$ cat src/rtl/nav_pkg.sv
// Shared navigation-datapath types and defaults for the divider arbiter.
package nav_pkg;

  localparam int DATA_WIDTH = 16;
  localparam int BIN_POS    = 8;

  typedef enum logic [1:0] {
    ARB_IDLE = 2'd0,
    ARB_WAIT = 2'd1,
    ARB_DONE = 2'd2
  } arb_state_t;

endpackage

$ cat src/rtl/rr_pick.sv
// Combinational round-robin picker: first asserted request after `last`.
module rr_pick #(
  parameter int NUM_REQ = 3,
  parameter int IDX_W   = $clog2(NUM_REQ)
) (
  input  logic [NUM_REQ-1:0] req,
  input  logic [IDX_W-1:0]   last,
  output logic               valid,
  output logic [IDX_W-1:0]   idx
);

  logic [IDX_W-1:0] cand;

  // Scan last+1, last+2, ... modulo NUM_REQ; the first hit wins.
  always_comb begin
    valid = 1'b0;
    idx   = '0;
    cand  = '0;
    for (int unsigned off = 1; off <= unsigned'(NUM_REQ); off++) begin
      cand = IDX_W'((32'(last) + off) % unsigned'(NUM_REQ));
      if (!valid && req[cand]) begin
        valid = 1'b1;
        idx   = cand;
      end
    end
  end

endmodule

$ cat src/rtl/div_arbiter.sv
// Round-robin sequencer sharing one fixed-point divider between requesters,
// with a watchdog that aborts a divider that never finishes.
module div_arbiter #(
  parameter int DATA_WIDTH = nav_pkg::DATA_WIDTH,
  parameter int NUM_REQ    = 3,
  parameter int TIMEOUT    = 255
) (
  input  logic                          clk,
  input  logic                          rst,
  input  logic [NUM_REQ-1:0]            req,
  input  logic [NUM_REQ*DATA_WIDTH-1:0] req_lhs,
  input  logic [NUM_REQ*DATA_WIDTH-1:0] req_rhs,
  output logic [NUM_REQ-1:0]            grant,
  output logic [NUM_REQ-1:0]            resp_valid,
  output logic [DATA_WIDTH-1:0]         resp_data,
  output logic                          resp_singular,
  output logic                          resp_timeout,
  output logic                          busy,
  output logic                          div_rst,
  output logic [DATA_WIDTH-1:0]         div_lhs,
  output logic [DATA_WIDTH-1:0]         div_rhs,
  input  logic                          div_complete,
  input  logic                          div_singular,
  input  logic [DATA_WIDTH-1:0]         div_out
);

  import nav_pkg::*;

  localparam int IDX_W = $clog2(NUM_REQ);
  localparam int WD_W  = $clog2(TIMEOUT);

  arb_state_t              state, state_next;
  logic [IDX_W-1:0]        last, last_next;
  logic [IDX_W-1:0]        id, id_next;
  logic [WD_W-1:0]         wd, wd_next;
  logic [NUM_REQ-1:0]      grant_next, resp_valid_next;
  logic [DATA_WIDTH-1:0]   resp_data_next, lhs_next, rhs_next;
  logic                    sing_next, tmo_next, div_rst_next;
  logic                    pick_valid;
  logic [IDX_W-1:0]        pick_idx;

  rr_pick #(
    .NUM_REQ (NUM_REQ),
    .IDX_W   (IDX_W)
  ) u_pick (
    .req   (req),
    .last  (last),
    .valid (pick_valid),
    .idx   (pick_idx)
  );

  assign busy = (state != ARB_IDLE);

  // Register all state and the registered outputs; reset aborts any operation.
  always_ff @(posedge clk) begin
    if (rst) begin
      state         <= ARB_IDLE;
      last          <= IDX_W'(NUM_REQ - 1);
      id            <= '0;
      wd            <= '0;
      grant         <= '0;
      resp_valid    <= '0;
      resp_data     <= '0;
      resp_singular <= 1'b0;
      resp_timeout  <= 1'b0;
      div_rst       <= 1'b1;
      div_lhs       <= '0;
      div_rhs       <= '0;
    end else begin
      state         <= state_next;
      last          <= last_next;
      id            <= id_next;
      wd            <= wd_next;
      grant         <= grant_next;
      resp_valid    <= resp_valid_next;
      resp_data     <= resp_data_next;
      resp_singular <= sing_next;
      resp_timeout  <= tmo_next;
      div_rst       <= div_rst_next;
      div_lhs       <= lhs_next;
      div_rhs       <= rhs_next;
    end
  end

  // Next-state and next-output logic; pulses default low, data holds.
  always_comb begin
    state_next      = state;
    last_next       = last;
    id_next         = id;
    wd_next         = wd;
    grant_next      = '0;
    resp_valid_next = '0;
    resp_data_next  = resp_data;
    sing_next       = resp_singular;
    tmo_next        = resp_timeout;
    div_rst_next    = div_rst;
    lhs_next        = div_lhs;
    rhs_next        = div_rhs;
    unique case (state)
      ARB_IDLE: begin
        div_rst_next = 1'b1;
        if (pick_valid) begin
          state_next           = ARB_WAIT;
          last_next            = pick_idx;
          id_next              = pick_idx;
          wd_next              = '0;
          grant_next[pick_idx] = 1'b1;
          div_rst_next         = 1'b0;
          for (int unsigned i = 0; i < unsigned'(NUM_REQ); i++) begin
            if (pick_idx == IDX_W'(i)) begin
              lhs_next = req_lhs[i*DATA_WIDTH +: DATA_WIDTH];
              rhs_next = req_rhs[i*DATA_WIDTH +: DATA_WIDTH];
            end
          end
        end
      end
      ARB_WAIT: begin
        wd_next = wd + 1'b1;
        if (div_singular || div_complete || (wd == WD_W'(TIMEOUT - 1))) begin
          state_next          = ARB_DONE;
          resp_valid_next[id] = 1'b1;
          div_rst_next        = 1'b1;
          // Singular outranks complete, which outranks the watchdog.
          if (div_singular) begin
            resp_data_next = '0;
            sing_next      = 1'b1;
            tmo_next       = 1'b0;
          end else if (div_complete) begin
            resp_data_next = div_out;
            sing_next      = 1'b0;
            tmo_next       = 1'b0;
          end else begin
            resp_data_next = '0;
            sing_next      = 1'b0;
            tmo_next       = 1'b1;
          end
        end
      end
      ARB_DONE: begin
        sing_next    = 1'b0;
        tmo_next     = 1'b0;
        div_rst_next = 1'b1;
        state_next   = ARB_IDLE;
      end
      default: state_next = ARB_IDLE;
    endcase
  end

endmodule
$ cat config.mk
export PLATFORM = ihp-sg13g2
export DESIGN_NAME = div_arbiter
export DESIGN_NICKNAME = d
export VERILOG_FILES = /design/src/rtl/nav_pkg.sv /design/src/rtl/rr_pick.sv /design/src/rtl/div_arbiter.sv
export SDC_FILE = /design/constraint.sdc
export NUM_CORES = 1
export LEC_CHECK = 0
export ABC_AREA = 1
export BUFFER_PORTS_ARGS = -buffer_cell sg13g2_buf_4
export CAP_MARGIN = 20
export CELL_PAD_IN_SITES_DETAIL_PLACEMENT = 0
export CELL_PAD_IN_SITES_GLOBAL_PLACEMENT = 1
export CORE_MARGIN = 24
export CORE_UTILIZATION = 35
export DETAILED_ROUTE_END_ITERATION = 10
export MAX_ROUTING_LAYER = Metal4
export PLACE_DENSITY_LB_ADDON = 0.15
export SYNTH_ARGS = -nofsm -noshare
export SYNTH_HDL_FRONTEND = slang
export SYNTH_SLANG_ARGS = --single-unit
$ cat constraint.sdc
create_clock -name clk -period 2.3 [get_ports clk]
set_input_delay 0.575 -clock clk [delete_from_list [all_inputs] [get_ports clk]]
set_output_delay 0.575 -clock clk [all_outputs]
set_load 0.02 [all_outputs]
$ cat ihp-sg13g2_excerpts/config.mk
# Excerpt of ihp-sg13g2/config.mk
# The design's config.mk overrides what is set with ?=.
export DONT_USE_CELLS += \
sg13g2_lgcp_1 \
sg13g2_sighold \
sg13g2_slgcp_1 \
sg13g2_dfrbp_2
export MIN_ROUTING_LAYER    ?= Metal2
export MAX_ROUTING_LAYER    ?= Metal5
$ cat ihp-sg13g2_excerpts/tech.lef
# Excerpt of ihp-sg13g2/lef/sg13g2_tech.lef
LAYER Metal2
  TYPE ROUTING ;
  DIRECTION VERTICAL ;
  PITCH 0.48 ;
  WIDTH 0.20 ;
END Metal2
LAYER Metal3
  TYPE ROUTING ;
  DIRECTION HORIZONTAL ;
  PITCH 0.42 ;
  WIDTH 0.20 ;
END Metal3
LAYER Metal4
  TYPE ROUTING ;
  DIRECTION VERTICAL ;
  PITCH 0.48 ;
  WIDTH 0.20 ;
END Metal4
LAYER Metal5
  TYPE ROUTING ;
  DIRECTION HORIZONTAL ;
  PITCH 0.42 ;
  WIDTH 0.20 ;
END Metal5
# Excerpt of ihp-sg13g2/lef/sg13g2_stdcell.lef
SITE CoreSite
  CLASS CORE ;
  SIZE 0.48 BY 3.78 ;
END CoreSite
$ cat ihp-sg13g2_excerpts/setRC.tcl
# Excerpt of ihp-sg13g2/setRC.tcl
# kohm/um and pF/um, for estimates until the routed wires are extracted.
set_layer_rc -layer Metal2 -resistance 2.53519E-03 -capacitance 1.69121E-04
set_layer_rc -layer Metal3 -resistance 1.54329E-03 -capacitance 1.82832E-04
set_layer_rc -layer Metal4 -resistance 6.31424E-04 -capacitance 1.66454E-04
set_layer_rc -layer Metal5 -resistance 6.84051E-04 -capacitance 8.57431E-05
set_wire_rc -signal -resistance 2.07259E-03 -capacitance 1.73072E-04
set_wire_rc -clock -resistance 2.48603E-03 -capacitance 1.44812E-04
$ cat ihp-sg13g2_excerpts/cells.lib
/* Parts of the Liberty data used for synthesis and timing (excerpt, values as in the source).
   Cells: for some kinds of gate, the type with the most total area after synthesis (run 1). Some
   cells of the worst setup path after synthesis (run 1) are included. Some of that path's arcs have
   their delay table, in full. Everything else is left out. */
/* ihp-sg13g2/lib/sg13g2_stdcell_typ_1p20V_25C.lib */
library (sg13g2_stdcell_typ_1p20V_25C) {
  delay_model : table_lookup;
  capacitive_load_unit (1,pf);
  leakage_power_unit : "1pW";
  time_unit : "1ns";
  voltage_unit : "1V";
  nom_temperature : 25;
  nom_voltage : 1.2;
  operating_conditions (sg13g2_stdcell_typ_1p20V_25C) {
    process : 1;
    temperature : 25;
    voltage : 1.2;
  }
  lu_table_template (TIMING_DELAY_7x7ds1) {
    variable_1 : input_net_transition;
    variable_2 : total_output_net_capacitance;
  }
  cell (sg13g2_buf_1) {
    area : 7.2576;
    cell_leakage_power : 110.317;
    pin (X) {
      direction : "output";
      function : "A";
    }
    pin (A) {
      direction : "input";
      capacitance : 0.00226339;
    }
  }
  cell (sg13g2_dfrbpq_1) {
    area : 48.9888;
    cell_leakage_power : 510.516;
    pin (Q) {
      direction : "output";
      function : "IQ";
    }
    pin (CLK) {
      direction : "input";
      capacitance : 0.00276968;
    }
    pin (D) {
      direction : "input";
      capacitance : 0.00141962;
    }
    pin (RESET_B) {
      direction : "input";
      capacitance : 0.00508666;
    }
    ff (IQ,IQN) {
      clear : "RESET_B'";
      clocked_on : "CLK";
      next_state : "D";
    }
  }
  cell (sg13g2_inv_1) {
    area : 5.4432;
    cell_leakage_power : 63.0032;
    pin (Y) {
      direction : "output";
      function : "!(A)";
    }
    pin (A) {
      direction : "input";
      capacitance : 0.00286745;
    }
  }
  cell (sg13g2_nand2_1) {
    area : 7.2576;
    pin (Y) {
      direction : "output";
      function : "!(A*B)";
      timing () {
        related_pin : "A";
        timing_sense : negative_unate;
        timing_type : combinational;
        cell_rise (TIMING_DELAY_7x7ds1) {
          index_1 ("0.0186, 0.0966, 0.174, 0.3294, 0.6408, 1.263, 2.5074");
          index_2 ("0.001, 0.0234, 0.039, 0.0648, 0.108, 0.18, 0.3");
          values ( \
            "0.022718, 0.0868603, 0.130096, 0.20142, 0.320847, 0.520133, 0.85146", \
            "0.0437056, 0.129513, 0.174291, 0.246105, 0.365471, 0.565524, 0.89649", \
            "0.0541793, 0.163308, 0.213434, 0.287968, 0.407899, 0.606988, 0.938816", \
            "0.0673349, 0.215685, 0.278617, 0.36541, 0.493274, 0.695091, 1.0268", \
            "0.0822709, 0.29173, 0.37664, 0.49014, 0.644312, 0.865312, 1.20561", \
            "0.0964593, 0.388683, 0.511224, 0.665425, 0.871485, 1.1448, 1.53076", \
            "0.10454, 0.507495, 0.681373, 0.905076, 1.19194, 1.56387, 2.05647" \
          );
        }
      }
    }
    pin (A) {
      direction : "input";
      capacitance : 0.00288593;
    }
    pin (B) {
      direction : "input";
      capacitance : 0.00297812;
    }
  }
  cell (sg13g2_nand3_1) {
    area : 9.072;
    cell_leakage_power : 87.1848;
    pin (Y) {
      direction : "output";
      function : "!(A*B*C)";
    }
    pin (A) {
      direction : "input";
      capacitance : 0.00287977;
    }
    pin (B) {
      direction : "input";
      capacitance : 0.00300949;
    }
    pin (C) {
      direction : "input";
      capacitance : 0.00297917;
    }
  }
  cell (sg13g2_nor3_1) {
    area : 9.072;
    cell_leakage_power : 95.0841;
    pin (Y) {
      direction : "output";
      function : "!(A+B+C)";
      timing () {
        related_pin : "A";
        timing_sense : negative_unate;
        timing_type : combinational;
        cell_fall (TIMING_DELAY_7x7ds1) {
          index_1 ("0.0186, 0.0966, 0.174, 0.3294, 0.6408, 1.263, 2.5074");
          index_2 ("0.001, 0.0234, 0.039, 0.0648, 0.108, 0.18, 0.3");
          values ( \
            "0.0278029, 0.0786997, 0.112268, 0.167292, 0.258999, 0.411497, 0.665395", \
            "0.0590057, 0.125673, 0.161481, 0.217407, 0.309087, 0.461483, 0.715203", \
            "0.0774816, 0.161785, 0.203353, 0.263944, 0.358093, 0.510699, 0.764345", \
            "0.102843, 0.216692, 0.26917, 0.342482, 0.448096, 0.60715, 0.861856", \
            "0.136892, 0.296937, 0.368279, 0.46441, 0.595926, 0.780998, 1.05418", \
            "0.17963, 0.408639, 0.510187, 0.642554, 0.821055, 1.05737, 1.38524", \
            "0.229591, 0.550907, 0.699447, 0.892119, 1.14014, 1.46802, 1.89721" \
          );
        }
      }
    }
    pin (A) {
      direction : "input";
      capacitance : 0.00301098;
    }
    pin (B) {
      direction : "input";
      capacitance : 0.00302226;
    }
    pin (C) {
      direction : "input";
      capacitance : 0.00289876;
    }
  }
}
---- After elaboration in Yosys (flattened, before gate mapping) ----
Index checks and enable logic that the tools add are counted.
storage, ports and cells
  flip-flop bits (word level) ............. 71
  input bits .............................. 119
  output and inout port bits .............. 58
  word-level logic and storage cells ...... 100
operators by class
  add/sub/neg operators ................... 4
  div/mod/pow operators ................... 3
  $lt $le $gt $ge ......................... 7
  eq/ne operators ......................... 7
  muxes and demuxes ....................... 39
  bitwise logic cells ..................... 4
  reduce and logical (&&, ||, !) cells .... 24
operator list
  kind                                                                                 count
  16-bit 2-to-1 mux                                                                    8
  32-bit by 2-bit modulo with 32-bit output, second input constant                     3
  8-bit one-hot mux with 2 select lines                                                1
  2-bit by 3-bit < comparator with 1-bit output, second input constant                 5
  1-bit 2-to-1 mux                                                                     15
  2-bit AND reduction                                                                  6
  2-bit 2-to-1 mux                                                                     5
  8-bit by 1-bit adder with 8-bit output, second input constant                        1
  8-bit == test, second input constant                                                 1
  8-bit 2-to-1 mux                                                                     1
  2-bit by 2-bit adder with 3-bit output, second input constant                        2
  1-bit binary-select mux with 2-bit select                                            3
  2-bit nonzero test                                                                   3
  3-bit nonzero test                                                                   2
  3-bit OR reduction                                                                   2
  1-bit demux with 2-bit select                                                        2
  2-bit by 1-bit == test with 1-bit output, second input constant                      2
  2-bit == test, second input constant                                                 2
  2-bit by 1-bit greater-or-equal comparator with 1-bit output, second input constant  2
  1-bit logical AND                                                                    4
  2-bit logical NOT                                                                    2
  2-bit inequality test, second input constant                                         2
  1-bit NOT                                                                            4
  1-bit one-hot mux with 2 select lines                                                2
  other kinds (6)                                                                      8

---- Longest topological paths before layout ----
Gate-level depths: netlist (run 1).
  depth in word-level cells ............... 15
  gate-level depth with buffers ........... 15
  depth with buffers taken out ............ 13

---- By module ----
A second synthesis (run 1) with hierarchy kept.
unflattened totals
  cell total of the unflattened synthesis .. 507
  area total of the unflattened synthesis .. 7,486.2 sq um
modules (own cells, without submodules)
  module       instances  cells each  area an instance (sq um)  sequential area each (sq um)
  div_arbiter  1          466         7,157.8                   3,429.2
  rr_pick      1          41          328.4                     0.0

---- Worst setup path after synthesis (run 1) ----
Ideal clock, no wire load.
  path kind ............................... input-to-reg
  from .................................... input port req[0]
  to ...................................... register div_lhs[10]
  library setup time ...................... 0.117 ns
  data arrival time ....................... 1.343 ns
  data required time ...................... 2.183 ns
  setup slack ............................. 0.840 ns
  cell stages on the path ................. 10
  cell sequence ........................... nor3_1 > nor2_1 > inv_2 > nor2_1 > inv_2 > nor3_1 > buf_2 > buf_4 > nand3_1 > nand2_1
between the ends
  longest elaborated chain between the ends .. 12
  elaborated cells between the ends (all ways) .. 23
  classes of those cells .................. eq/ne: 2; mux: 14; reduce/logical: 7
ends and longest elaborated chain
  element                                                                 line                RTL
  start: declaration                                                      div_arbiter.sv:10   input logic [NUM_REQ-1:0] req,
  1-bit binary-select mux with 2-bit select                               rr_pick.sv:21       if (!valid && req[cand]) begin
  1-bit 2-to-1 mux (implied by the code)                                  rr_pick.sv:21
  1-bit 2-to-1 mux                                                        rr_pick.sv:21
  1-bit logical NOT                                                       rr_pick.sv:21
  1-bit logical AND                                                       rr_pick.sv:21
  1-bit 2-to-1 mux                                                        rr_pick.sv:21
  1-bit logical NOT                                                       rr_pick.sv:21
  1-bit logical AND                                                       rr_pick.sv:21
  2-bit 2-to-1 mux                                                        rr_pick.sv:21
  2-bit by 1-bit == test with 1-bit output, or another cell as far along  div_arbiter.sv:110  if (pick_idx == IDX_W'(i)) begin
  3-bit nonzero test (no line) or 16-bit 2-to-1 mux (tied branches)       n/a
  3-bit AND reduction (no line) or 16-bit 2-to-1 mux (tied branches)      n/a
  end signal: assignment                                                  div_arbiter.sv:80   div_lhs <= lhs_next;
  end: declaration                                                        div_arbiter.sv:20   output logic [DATA_WIDTH-1:0] div_lhs,
Parallel ways exist; a longest one is shown, timed or not. The select of a mux whose other input is x is not followed.
A chain may end at the register's enable or synchronous reset.

---- Worst setup path after layout (run 1) ----
  from .................................... register last[0]
  to ...................................... register div_rhs[14]
between the ends
  longest elaborated chain between the ends .. 14
  elaborated cells between the ends (all ways) .. 29
  classes of those cells .................. add/sub: 3; div: 3; eq/ne: 2; mux: 14; reduce/logical: 7
ends and longest elaborated chain
  element                                                                 line                RTL
  start: declaration                                                      div_arbiter.sv:33   logic [IDX_W-1:0] last, last_next;
  start signal: assignment                                                div_arbiter.sv:58   last <= IDX_W'(NUM_REQ - 1);
  start signal: assignment                                                div_arbiter.sv:71   last <= last_next;
  2-bit by 1-bit adder with 3-bit output                                  rr_pick.sv:20       cand = IDX_W'((32'(last) + off) % unsigned'(NUM_REQ));
  32-bit by 2-bit modulo with 32-bit output                               rr_pick.sv:20
  1-bit binary-select mux with 2-bit select                               rr_pick.sv:21
  1-bit 2-to-1 mux (implied by the code)                                  rr_pick.sv:21
  1-bit 2-to-1 mux                                                        rr_pick.sv:21
  1-bit logical NOT                                                       rr_pick.sv:21
  1-bit logical AND                                                       rr_pick.sv:21
  1-bit 2-to-1 mux                                                        rr_pick.sv:21
  1-bit logical NOT                                                       rr_pick.sv:21
  1-bit logical AND                                                       rr_pick.sv:21
  2-bit 2-to-1 mux                                                        rr_pick.sv:21
  2-bit by 1-bit == test with 1-bit output, or another cell as far along  div_arbiter.sv:110
  3-bit nonzero test (no line) or 16-bit 2-to-1 mux (tied branches)       n/a
  3-bit AND reduction (no line) or 16-bit 2-to-1 mux (tied branches)      n/a
  end signal: assignment                                                  div_arbiter.sv:81   div_rhs <= rhs_next;
  end: declaration                                                        div_arbiter.sv:21   output logic [DATA_WIDTH-1:0] div_rhs,
Parallel ways exist; a longest one is shown, timed or not. The select of a mux whose other input is x is not followed.

---- Use of the excerpt's cells after synthesis (run 1) ----
cells by type
  library cell                   count  total area (sq um)
  dfrbpq_1                       70     3,429.2
  nand3_1                        86     780.2
  nand2_1                        99     718.5
  inv_1                          83     451.8
  nor3_1                         37     335.7
  buf_1                          15     108.9
  types not in the excerpt (22)  173    1,870.6
  total                          563    7,694.8

---- Worst setup path after synthesis (run 1), arc by arc ----
Ideal clock, no wire load.
launch
  path kind ............................... input-to-reg
  arrival at the input port ............... 0.5750 ns
arc by arc
  library cell  arc   edge in and out  input transition (ns)  load capacitance (pF)  arc delay (ns)  arrival at the output (ns)
  nor3_1        A->Y  rise->fall       0.0000                 0.0059                 0.0306          0.6056
  nor2_1        B->Y  fall->rise       0.0294                 0.0088                 0.0851          0.6908
  inv_2         A->Y  rise->fall       0.0947                 0.0090                 0.0482          0.7390
  nor2_1        B->Y  fall->rise       0.0330                 0.0087                 0.0861          0.8251
  inv_2         A->Y  rise->fall       0.0915                 0.0217                 0.0697          0.8949
  nor3_1        A->Y  fall->rise       0.0508                 0.0027                 0.1022          0.9970
  buf_2         A->X  rise->rise       0.0774                 0.0240                 0.1200          1.1170
  buf_4         A->X  rise->rise       0.0613                 0.0312                 0.1185          1.2356
  nand3_1       B->Y  rise->fall       0.0491                 0.0028                 0.0749          1.3105
  nand2_1       A->Y  fall->rise       0.0518                 0.0014                 0.0330          1.3434
end of the path
  data arrival time ....................... 1.3434 ns
  data required time ...................... 2.1833 ns
  setup slack ............................. 0.8398 ns

==> results of run 1 <==
## cell families (layout without fill, tap and decap cells)
family	after synthesis	after routing	share of synthesized area (%)
AO/OA/AOI/OAI	21	21	2.64
XOR/XNOR	1	1	0.189
buffers and inverters	119	342	10.7
flip-flops	70	70	44.6
other	1	70	0.0943
AND/OR/NAND/NOR	351	351	41.8
## through the flow
stage / utilization (%) / cell area (µm²) / setup slack [ns]
after floorplan: - / 8200 / 0.840
after global placement: 50.8 / 10800 / 0.399
after detailed placement: 50.8 / 10800 / 0.407
after CTS: 54.6 / 11600 / 0.632
after global routing: 54.6 / 11600 / 0.438
final: 54.6 / 11600 / 0.652
## layout by cell type (no fill, tap or decap)
cell	instances
nand3b_1	16
inv_2	3
nor2b_2	1
nor2_1	29
dfrbpq_1	70
nand2b_2	30
nor4_1	3
and2_1	2
nand2_2	3
buf_8	1
a22oi_1	1
a21oi_1	9
xor2_1	1
buf_2	4
nand2_1	99
nor2b_1	32
nor2_2	5
inv_1	93
buf_1	48
nand3_1	86
nor3_1	37
a221oi_1	2
o21ai_1	9
buf_4	177
nand4_1	2
nand2b_1	4
tiehi	70
nor3_2	2
buf_16	16
## power by group
| group | switching (mW) | internal, mW | total (mW) |
|---|---|---|---|
| logic | 0.695 | 0.541 | 1.24 |
| clock network | 0.438 | 1.05 | 1.49 |
| registers | 0.0870 | 1.95 | 2.04 |
## state kept, by name, summed over array words and instances, names as in the netlist
name,count
resp_valid,3
last,2
wd,8
resp_singular,1
resp_timeout,1
id,1
grant,3
div_rst,1
resp_data,16
div_rhs,16
div_lhs,16
state,2
## worst max-delay path: cells and delay by family (launching register included)
kind                   cells  cell delay (ns)
buffers and inverters      3             0.50
AND/OR/NAND/NOR            7             0.55
XOR/XNOR                   1             0.22
flip-flops                 1             0.26
## synth_stat cells
cell,number
a21oi_1,9
a221oi_1,2
a22oi_1,1
and2_1,2
buf_1,15
buf_2,10
buf_4,4
buf_8,4
dfrbpq_1,70
inv_1,83
inv_2,3
nand2_1,99
nand2_2,3
nand2b_1,4
nand2b_2,30
nand3_1,86
nand3b_1,16
nand4_1,2
nor2_1,29
nor2_2,5
nor2b_1,32
nor2b_2,1
nor3_1,37
nor3_2,2
nor4_1,3
o21ai_1,9
tiehi,1
xor2_1,1
## area by class of cell
| cell class | instances | area [µm²] |
|---|---|---|
| Fill cell | 1234 | 9630 |
| Multi-Input combinational cell | 373 | 3430 |
| Sequential cell | 70 | 3430 |
| Timing Repair Buffer | 229 | 2950 |
| Clock buffer | 17 | 749 |
| Tie cell | 70 | 508 |
| Inverter | 86 | 474 |
| Clock inverter | 10 | 54.4 |
## worst max path at each step
stage	cells past startpoint	startpoint	slack, ns	endpoint
2_1_floorplan	10	req[0]	0.84	div_lhs[10]
3_3_place_gp	9	req[0]	0.40	div_lhs[5]
3_5_place_dp	11	req[0]	0.41	div_lhs[6]
4_1_cts	11	last[0]	0.63	div_lhs[2]
5_1_grt	11	last[0]	0.44	div_lhs[10]
6_report	11	last[0]	0.65	div_rhs[14]
## layer usage
layer	wire [µm]	share of wire [%]
Metal2	11000	52
Metal3	9890	47
Metal4	242	1.1
Metal5	0	0
==> metrics, run 1 <==
top cell type by total area after synthesis=dfrbpq_1; global-route wire length before repair=around 32,000 µm; Starting DRT DRC Count=approximately 160; Boundary Pins=roughly 180; clk_skew=a little over 0.009 ns; Yosys warnings=1; Worst Path Arrival=about 1.8 ns; sequential share of the synthesized area=between 40% and 50%; effective utilization at floorplan=a little over a third; syn avg cell area=approximately 14 µm²; # hold bufs at CTS=0; vias in the first global route=4,628; Yosys reg bits=70; Worst R2R Path Depth=11; critical path's slowest cell=dfrbpq_1; Critical Path Start Type=flip-flop; CTS max path bufs=2; Tightest Pin Transition=0.289 ns; Mapped Cells=approximately 560; RSZ-0062 raised after global routing=no; Synth top area share=about 45%; die area=roughly 0.039 mm²; routed wire length=between 20,000 and 25,000 µm; GR Overflow Total=0; hold wc startpoint=id[1]; Hold Crit Depth=1; Max VDD drop=roughly 3400 µV; DR vias=roughly 4,200; total power=4.77 mW; DRT Pass-1 Iters=5; r2r endpoint=div_rhs[14]; setup TNS=0 ns; synthesized area=0.00769 mm²; post-CTS setup buffers=0; crit path time final=around 1.6 ns; largest net degree at the start of global routing=17; clock tree root driver cell=buf_8; Worst Hold Class=reg2reg; ranking of synthesized cells by area=dfrbpq_1 (45%), nand3_1 (10%), nand2_1 (9.3%); initial antenna violation count=0; Cell Rows=38; routed via count divided by cell count=between 4 and 5; die height=~200 µm; nets=approximately 970; total core area=~0.021 mm²; # placed instances=828; Crit path largest cell delay=about 0.26 ns; global-route Metal3 utilization=approximately an eighth; Final setup viols=0; tapcell count=0; FF-to-FF setup slack=between 0.6 and 0.7 ns; gr usage total=10.3%; chip width=roughly 200 µm; clk sink count=70; WS Path Type=reg2reg; GR peak layer=Metal2; Pwr per Cell Area=just over 400 mW/mm²; Final Max Tran Viols=0; maximum fanout along the worst path=8; WP data required=2.47 ns; share of cells above drive strength 1=28.3%; count of different cell masters after synthesis=28; Slew Limit Headroom=between 80 and 90%; Worst-path clk slew=~0.03 ns; CTS Buf Count=17; Hold WS=~0.28 ns; max cap viols=0; port bufs=between 150 and 200; ANT cells=0; CP Cell Sequence=xor2_1 > nor2_1 > nor3_2 > nor2_1 > nand2_1 > buf_1 > buf_4 > buf_1 > nand3_1 > nand3_1 > nand2_1; crit end category=flip-flop; Metal4 usage=0%; max-fanout violation count=1; Hold Path End=resp_valid[0]; dpl hpwl=roughly 18,000 µm; status=complete, but fails checks; Clock Latency Late Sink=~0.3 ns; Final ANT Viol Nets=0; final RePlAce weighted congestion=0.701; fin cells=855; CTS resizes=0; Area Growth Syn to Fin=50.8%; wire per inst=roughly 25 µm; DRC viols=0; final hold vios=0; RR Startpoint=last[0]; period utilization=between 70% and 80%; FMAX=0.607 GHz; Metal2 usage=17.9%; Static Leak=681 nW; CTS tree=done; H-Tree Level Count=4; failing checks=max-fanout violations
Note: power is estimated with default switching activity, not from simulation.
==> run 2: changes to the inputs <==
--- a/config.mk
+++ b/config.mk
@@ -11,7 +11,7 @@
 export CELL_PAD_IN_SITES_DETAIL_PLACEMENT = 0
 export CELL_PAD_IN_SITES_GLOBAL_PLACEMENT = 1
 export CORE_MARGIN = 24
-export CORE_UTILIZATION = 35
+export CORE_UTILIZATION = 34
 export DETAILED_ROUTE_END_ITERATION = 10
 export MAX_ROUTING_LAYER = Metal4
 export PLACE_DENSITY_LB_ADDON = 0.15
==> constraint.sdc (replaced) <==
create_clock -name clk -period 1.5 [get_ports clk]
set_input_delay 0.375 -clock clk [delete_from_list [all_inputs] [get_ports clk]]
set_output_delay 0.375 -clock clk [all_outputs]
set_load 0.02 [all_outputs]
==> metrics, run 2 (synthesized netlist as in run 1, its figures left out) <==
status=complete, but fails checks; failing checks=max-fanout violations; Worst-path clk slew=0.03 ns; period utilization=~93%; Reg area=0.00343 mm²; Final ANT Viol Nets=0; Setup WS post-layout=~0.099 ns; DRT Pass-1 Iters=4; H-Tree Level Count=4; WP data required=~1.7 ns; Area Growth Syn to Fin=56.0%; effective utilization at floorplan=34.7%; routed wire length=just over 20,000 µm; crit path time final=between 1 and 1.5 ns; share of cells above drive strength 1=around a third; Static Leak=720 nW; Critical Path Start Type=flip-flop; setup TNS=0 ns; ANT cells=0; Boundary Pins=177; DRC viols=0; Metal4 wire len=about 370 µm; Largest regs=div_lhs: 16 flops, div_rhs: 16 flops, resp_data: 16 flops; Final Max Tran Viols=0; dpl hpwl=about 17,000 µm; DR vias=4,095; Slew Limit Headroom=88.3%; Metal3 WL=8820 µm; # fillers=1,303; maximum fanout along the worst path=6; chip width=~200 µm; GR Overflow Total=0; Starting DRT DRC Count=between 200 and 250; pre-CTS setup slack=-0.0638 ns; CTS tree=done; max cap viols=0; Cell Rows=39; Worst Hold Class=in2reg; Final setup viols=0; clk_skew=roughly 0.008 ns; CTS max path bufs=2; nets=~980; WS Path Type=reg2reg; sum of routed wire segments on Metal2=~11,000 µm; initial antenna violation count=0; # hold bufs at CTS=0; multi-input logic area=around 0.0035 mm²; Worst Path Arrival=1.58 ns; global-route wire length before repair=31,700 µm; fin cells=slightly below 900; most frequent cells in the layout=buf_4 (185), nand2_1 (98), inv_1 (92); Hold WS=about 0.25 ns; max-fanout violation count=1; Pwr per Cell Area=around 630 mW/mm²; largest net degree at the start of global routing=17; port bufs=~180; Tightest Pin Transition=~0.29 ns; final hold vios=0; clk sink count=70; final RePlAce weighted congestion=approximately 0.7; commonest non-fill, non-tap cell in the layout=buf_4; clock tree root driver cell=buf_8; die area=0.0394 mm²; tapcell count=0; Clock Latency Late Sink=about 0.30 ns; vias in the first global route=approximately 4,600; gr usage total=under 10%; die height=198 µm; # placed instances=approximately 830; total core area=about 0.022 mm²; CTS Buf Count=17; total power=~7.5 mW; crit end category=flip-flop; Max VDD drop=12,700 µV; FMAX=slightly above 0.7 GHz; wire per inst=roughly 24 µm; routed via count divided by cell count=approximately 4.7
==> run 2: cell count changes in the layout (fill, tap and decap cells not counted), sizes merged <==
cell | before | now
buf | 246 | 257
==> run 2: path summary, 6_finish.rpt <==
path / depth (start not counted) / from / endpoint / slack [ns]
setup reg to reg: 11 / last[0] / div_rhs[9] / 0.1
hold / removal: 3 / div_out[11] / resp_data[11] / 0.25
hold reg to reg: 1 / id[1] / resp_valid[1] / 0.28
setup / recovery: 11 / last[0] / div_rhs[9] / 0.1
==> run 2: cell type report <==
type,count,area share (%)
multi-input cells,373,29.0
inverters,86,3.99
flip-flops and latches,70,28.6
clock buffers,17,6.24
tie cells,70,4.23
clock inverters,10,0.453
repair buffers,240,27.5
==> run 2: where the power goes <==
part | internal, mW | switching (mW)
Sequential | 3.00 | 0.130
Combinational | 1.03 | 1.07
Clock | 1.61 | 0.675
Total | 5.64 | 1.88
==> run 2: repair_timing <==
action	in CTS	in global routing
endpoints found under the setup margin	13	34
gates resized for setup	1	16
setup buffers	3	2
pin swaps	1	2
==> run 2: per-layer routing <==
layer	vias up	track usage [%]	part of all wire, %
Metal2	1695	18.5	55
Metal3	45	10.9	43
Metal4	0	0.169	1.8
Metal1	2355	-	-
Metal5	-	-	0
==> run 2: critical path: stages (launching register included) <==
cell	delay [ns]
dfrbpq_2	0.23
xor2_1	0.18
nor2b_2	0.07
nor2_2	0.08
nand2_2	0.08
nor3_2	0.12
nor2_2	0.07
buf_8	0.09
buf_1	0.12
nor3_1	0.14
nor2b_1	0.06
nand2_1	0.04
==> run 2: through the flow <==
stage	cell area, µm²	utilization [%]
finish	12000	54.2
global route	12000	54.2
CTS	11900	53.8
detailed placement	11100	50.0
global placement	11100	50.0
floorplan	8200	-
==> run 3: changes to the inputs <==
--- a/config.mk
+++ b/config.mk
@@ -5,7 +5,7 @@
 export SDC_FILE = /design/constraint.sdc
 export NUM_CORES = 1
 export LEC_CHECK = 0
-export ABC_AREA = 1
+export ABC_AREA = 0
 export BUFFER_PORTS_ARGS = -buffer_cell sg13g2_buf_4
 export CAP_MARGIN = 20
 export CELL_PAD_IN_SITES_DETAIL_PLACEMENT = 0
==> metrics, run 3 <==
RSZ-0062 raised after global routing=no; RR Startpoint=last[0]; max cap viols=0; post-CTS setup buffers=0; Mapped Cells=around 480; Hold Crit Depth=3; Final ANT Viol Nets=0; simple-gate share of the synthesized area=approximately 15%; sequential share of the synthesized area=between 40% and 50%; worst setup path endpoint=div_rhs[3]; effective utilization at floorplan=a little over a third; synthesized area=a little over 0.007 mm²; Area Growth Syn to Fin=54.1%; gr usage total=between 10% and 20%; DR vias=3,790; global-route wire length before repair=29,800 µm; clock tree root driver cell=buf_8; Setup WS post-layout=0.244 ns; crit path time final=approximately 1.3 ns; Yosys reg bits=70; switching share of power=a little under a fifth; Int Power=about 4.8 mW; top cell type by total area after synthesis=dfrbpq_1; xor/xnor share of the synthesized area=0%; final hold vios=0; dominant synthesized flop cell=dfrbpq_1; Starting DRT DRC Count=209; syn avg cell area=15.1 µm²; WS Path Type=reg2reg; most frequent cell after synthesis=inv_1; Worst R2R Path Depth=6; Post-synth top cells=inv_1 (109), dfrbpq_1 (70), o21ai_1 (56), nor3_1 (41), mux2_1 (36); Flop pwr share=approximately 47%; chip width=between 150 and 200 µm; Crit path largest cell delay=between 0.2 and 0.25 ns; failing checks=max-fanout violations; tapcell count=0; WP data required=~1.7 ns; Crit path max-delay family=buffers and inverters; Critical Path Start Type=flip-flop; combinational family with the most area after synthesis=simple AND/OR/NAND/NOR gates; most frequent cells in the layout=buf_4 (179), inv_1 (119), dfrbpq_1 (70), tiehi (70), o21ai_1 (56); # hold bufs at CTS=0; setup TNS=0 ns; routed via count divided by cell count=roughly 5.0; initial antenna violation count=0; clk sink count=70; largest net degree at the start of global routing=17; critical path's slowest cell=dfrbpq_1; CTS resizes=0; die area=roughly 0.037 mm²; post-synthesis compound-gate area fraction=between 10% and 20%; Cell Rows=37; post-synthesis mux area share=9.09%; ANT cells=0; nets=868; H-Tree Level Count=4; routed wire length=slightly below 20,000 µm; CP Cell Sequence=inv_1 > a221oi_1 > buf_4 > buf_4 > mux2_1 > o21ai_1; maximum fanout along the worst path=8; CTS max path bufs=2; Comb power frac=14.4%; switching pwr=1.12 mW; FF-to-FF setup slack=around 0.24 ns; clk_skew=between 0.01 and 0.015 ns; Worst Setup SP=last[0]; period utilization=a little over four fifths; CTS Buf Count=17; Crit path top cell by count=buf_4; port bufs=176; Worst Path Arrival=1.41 ns; Worst Path Buf+Inv=3; max-fanout violation count=1; status=complete, but fails checks; crit end category=flip-flop; Boundary Pins=about 180; Yosys warnings=1; share of cells above drive strength 1=between 20% and 30%; Pwr per Cell Area=533 mW/mm²; Static Leak=655 nW; DRC viols=0; Worst-path clk slew=approximately 0.030 ns; die height=approximately 190 µm; pre-CTS setup slack=-0.00485 ns; count of different cell masters after synthesis=29; Largest regs=div_lhs: 16 flops, div_rhs: 16 flops, resp_data: 16 flops; clock share of power=about 39%; Max VDD drop=approximately 3800 µV; GR Overflow Total=0; Clock Latency Late Sink=0.30 ns; vias in the first global route=around 4,200; dpl hpwl=between 15,000 and 20,000 µm; Final Max Tran Viols=0; final RePlAce weighted congestion=0.715; total core area=about 0.020 mm²; Synth top area share=between 40% and 50%; FMAX=~0.8 GHz; Slew Limit Headroom=a little over four fifths; stages on the worst setup path=6; commonest non-fill, non-tap cell in the layout=buf_4; DRT Pass-1 Iters=4; CTS tree=done; r2r endpoint=div_rhs[3]; Final setup viols=0; ranking of synthesized cells by area=dfrbpq_1 (48%), mux2_1 (9.1%), inv_1 (8.3%); wire per inst=approximately 26 µm; Worst Hold Class=in2reg; Tightest Pin Transition=~0.39 ns
run 3: cell types whose count changed in the layout (fill, tap and decap cells not counted), moves of 32 or more:
| cell | before | now |
|---|---|---|
| a22oi_1 | 1 | 33 |
| mux2_1 | 0 | 36 |
| nand2_1 | 98 | 21 |
| nand3_1 | 86 | 1 |
| o21ai_1 | 9 | 56 |
run 3: worst min path at each step:
stage,start,end,slack (ns)
after floorplan,id[1],resp_valid[0],0.26
after global placement,id[1],resp_valid[1],0.28
after detailed placement,id[1],resp_valid[0],0.29
after CTS,rst,resp_singular,0.22
after global routing,div_out[7],resp_data[7],0.17
final,div_out[9],resp_data[9],0.23
run 3: cells by family after synthesis:
logic type / Yosys count
AOI/OAI and AO/OA: 106
buffers and inverters: 145
DFF: 70
muxes: 36
other: 1
and+or+nand+nor: 117
run 3: per-layer routing:
| metal | routed length, µm | track usage [%] | part of all wire [%] |
|---|---|---|---|
| Metal2 | 10500 | 18.3 | 53 |
| Metal5 | 0 | - | 0 |
| Metal4 | 422 | 0.0963 | 2.1 |
| Metal3 | 8910 | 11.6 | 45 |
run 3: worst reg2reg max path, delay by kind of cell, from the launching register on:
family                 cells  stage delay (ns)
buffers and inverters      3             0.42
AO/OA/AOI/OAI              2             0.30
flip-flops                 1             0.22
multiplexers               1             0.18
run 3: area by class of cell:
cell class,count,area (µm²)
timing repair buffer,222,2980
clock inverter,10,54.4
inverter,109,593
clock buffer,17,749
sequential,70,3430
fill,1169,9200
multi-input combinational,259,2760
tie,70,508
run 3: metrics by stage:
stage / area, µm² / power [mW] / utilization (%) / cells / hold slack, ns
2_1_floorplan: 7690 / 3.20 / - / 544 / 0.261
3_3_place_gp: 10300 / 3.64 / 50.7 / 730 / 0.284
3_5_place_dp: 10300 / 3.65 / 50.7 / 730 / 0.288
4_1_cts: 11100 / 5.96 / 54.6 / 757 / 0.215
5_1_grt: 11100 / 6.12 / 54.6 / 757 / 0.172
6_report: 11100 / 5.90 / 54.6 / 757 / 0.228
run 3: power by group through the flow:
stage | Combinational, mW | Sequential (mW) | Clock (mW)
floorplan | 0.360 | 2.84 | 0
global placement | 0.847 | 2.79 | 0
detailed placement | 0.856 | 2.79 | 0
CTS | 0.857 | 2.77 | 2.33
global route | 0.930 | 2.78 | 2.41
finish | 0.847 | 2.77 | 2.28
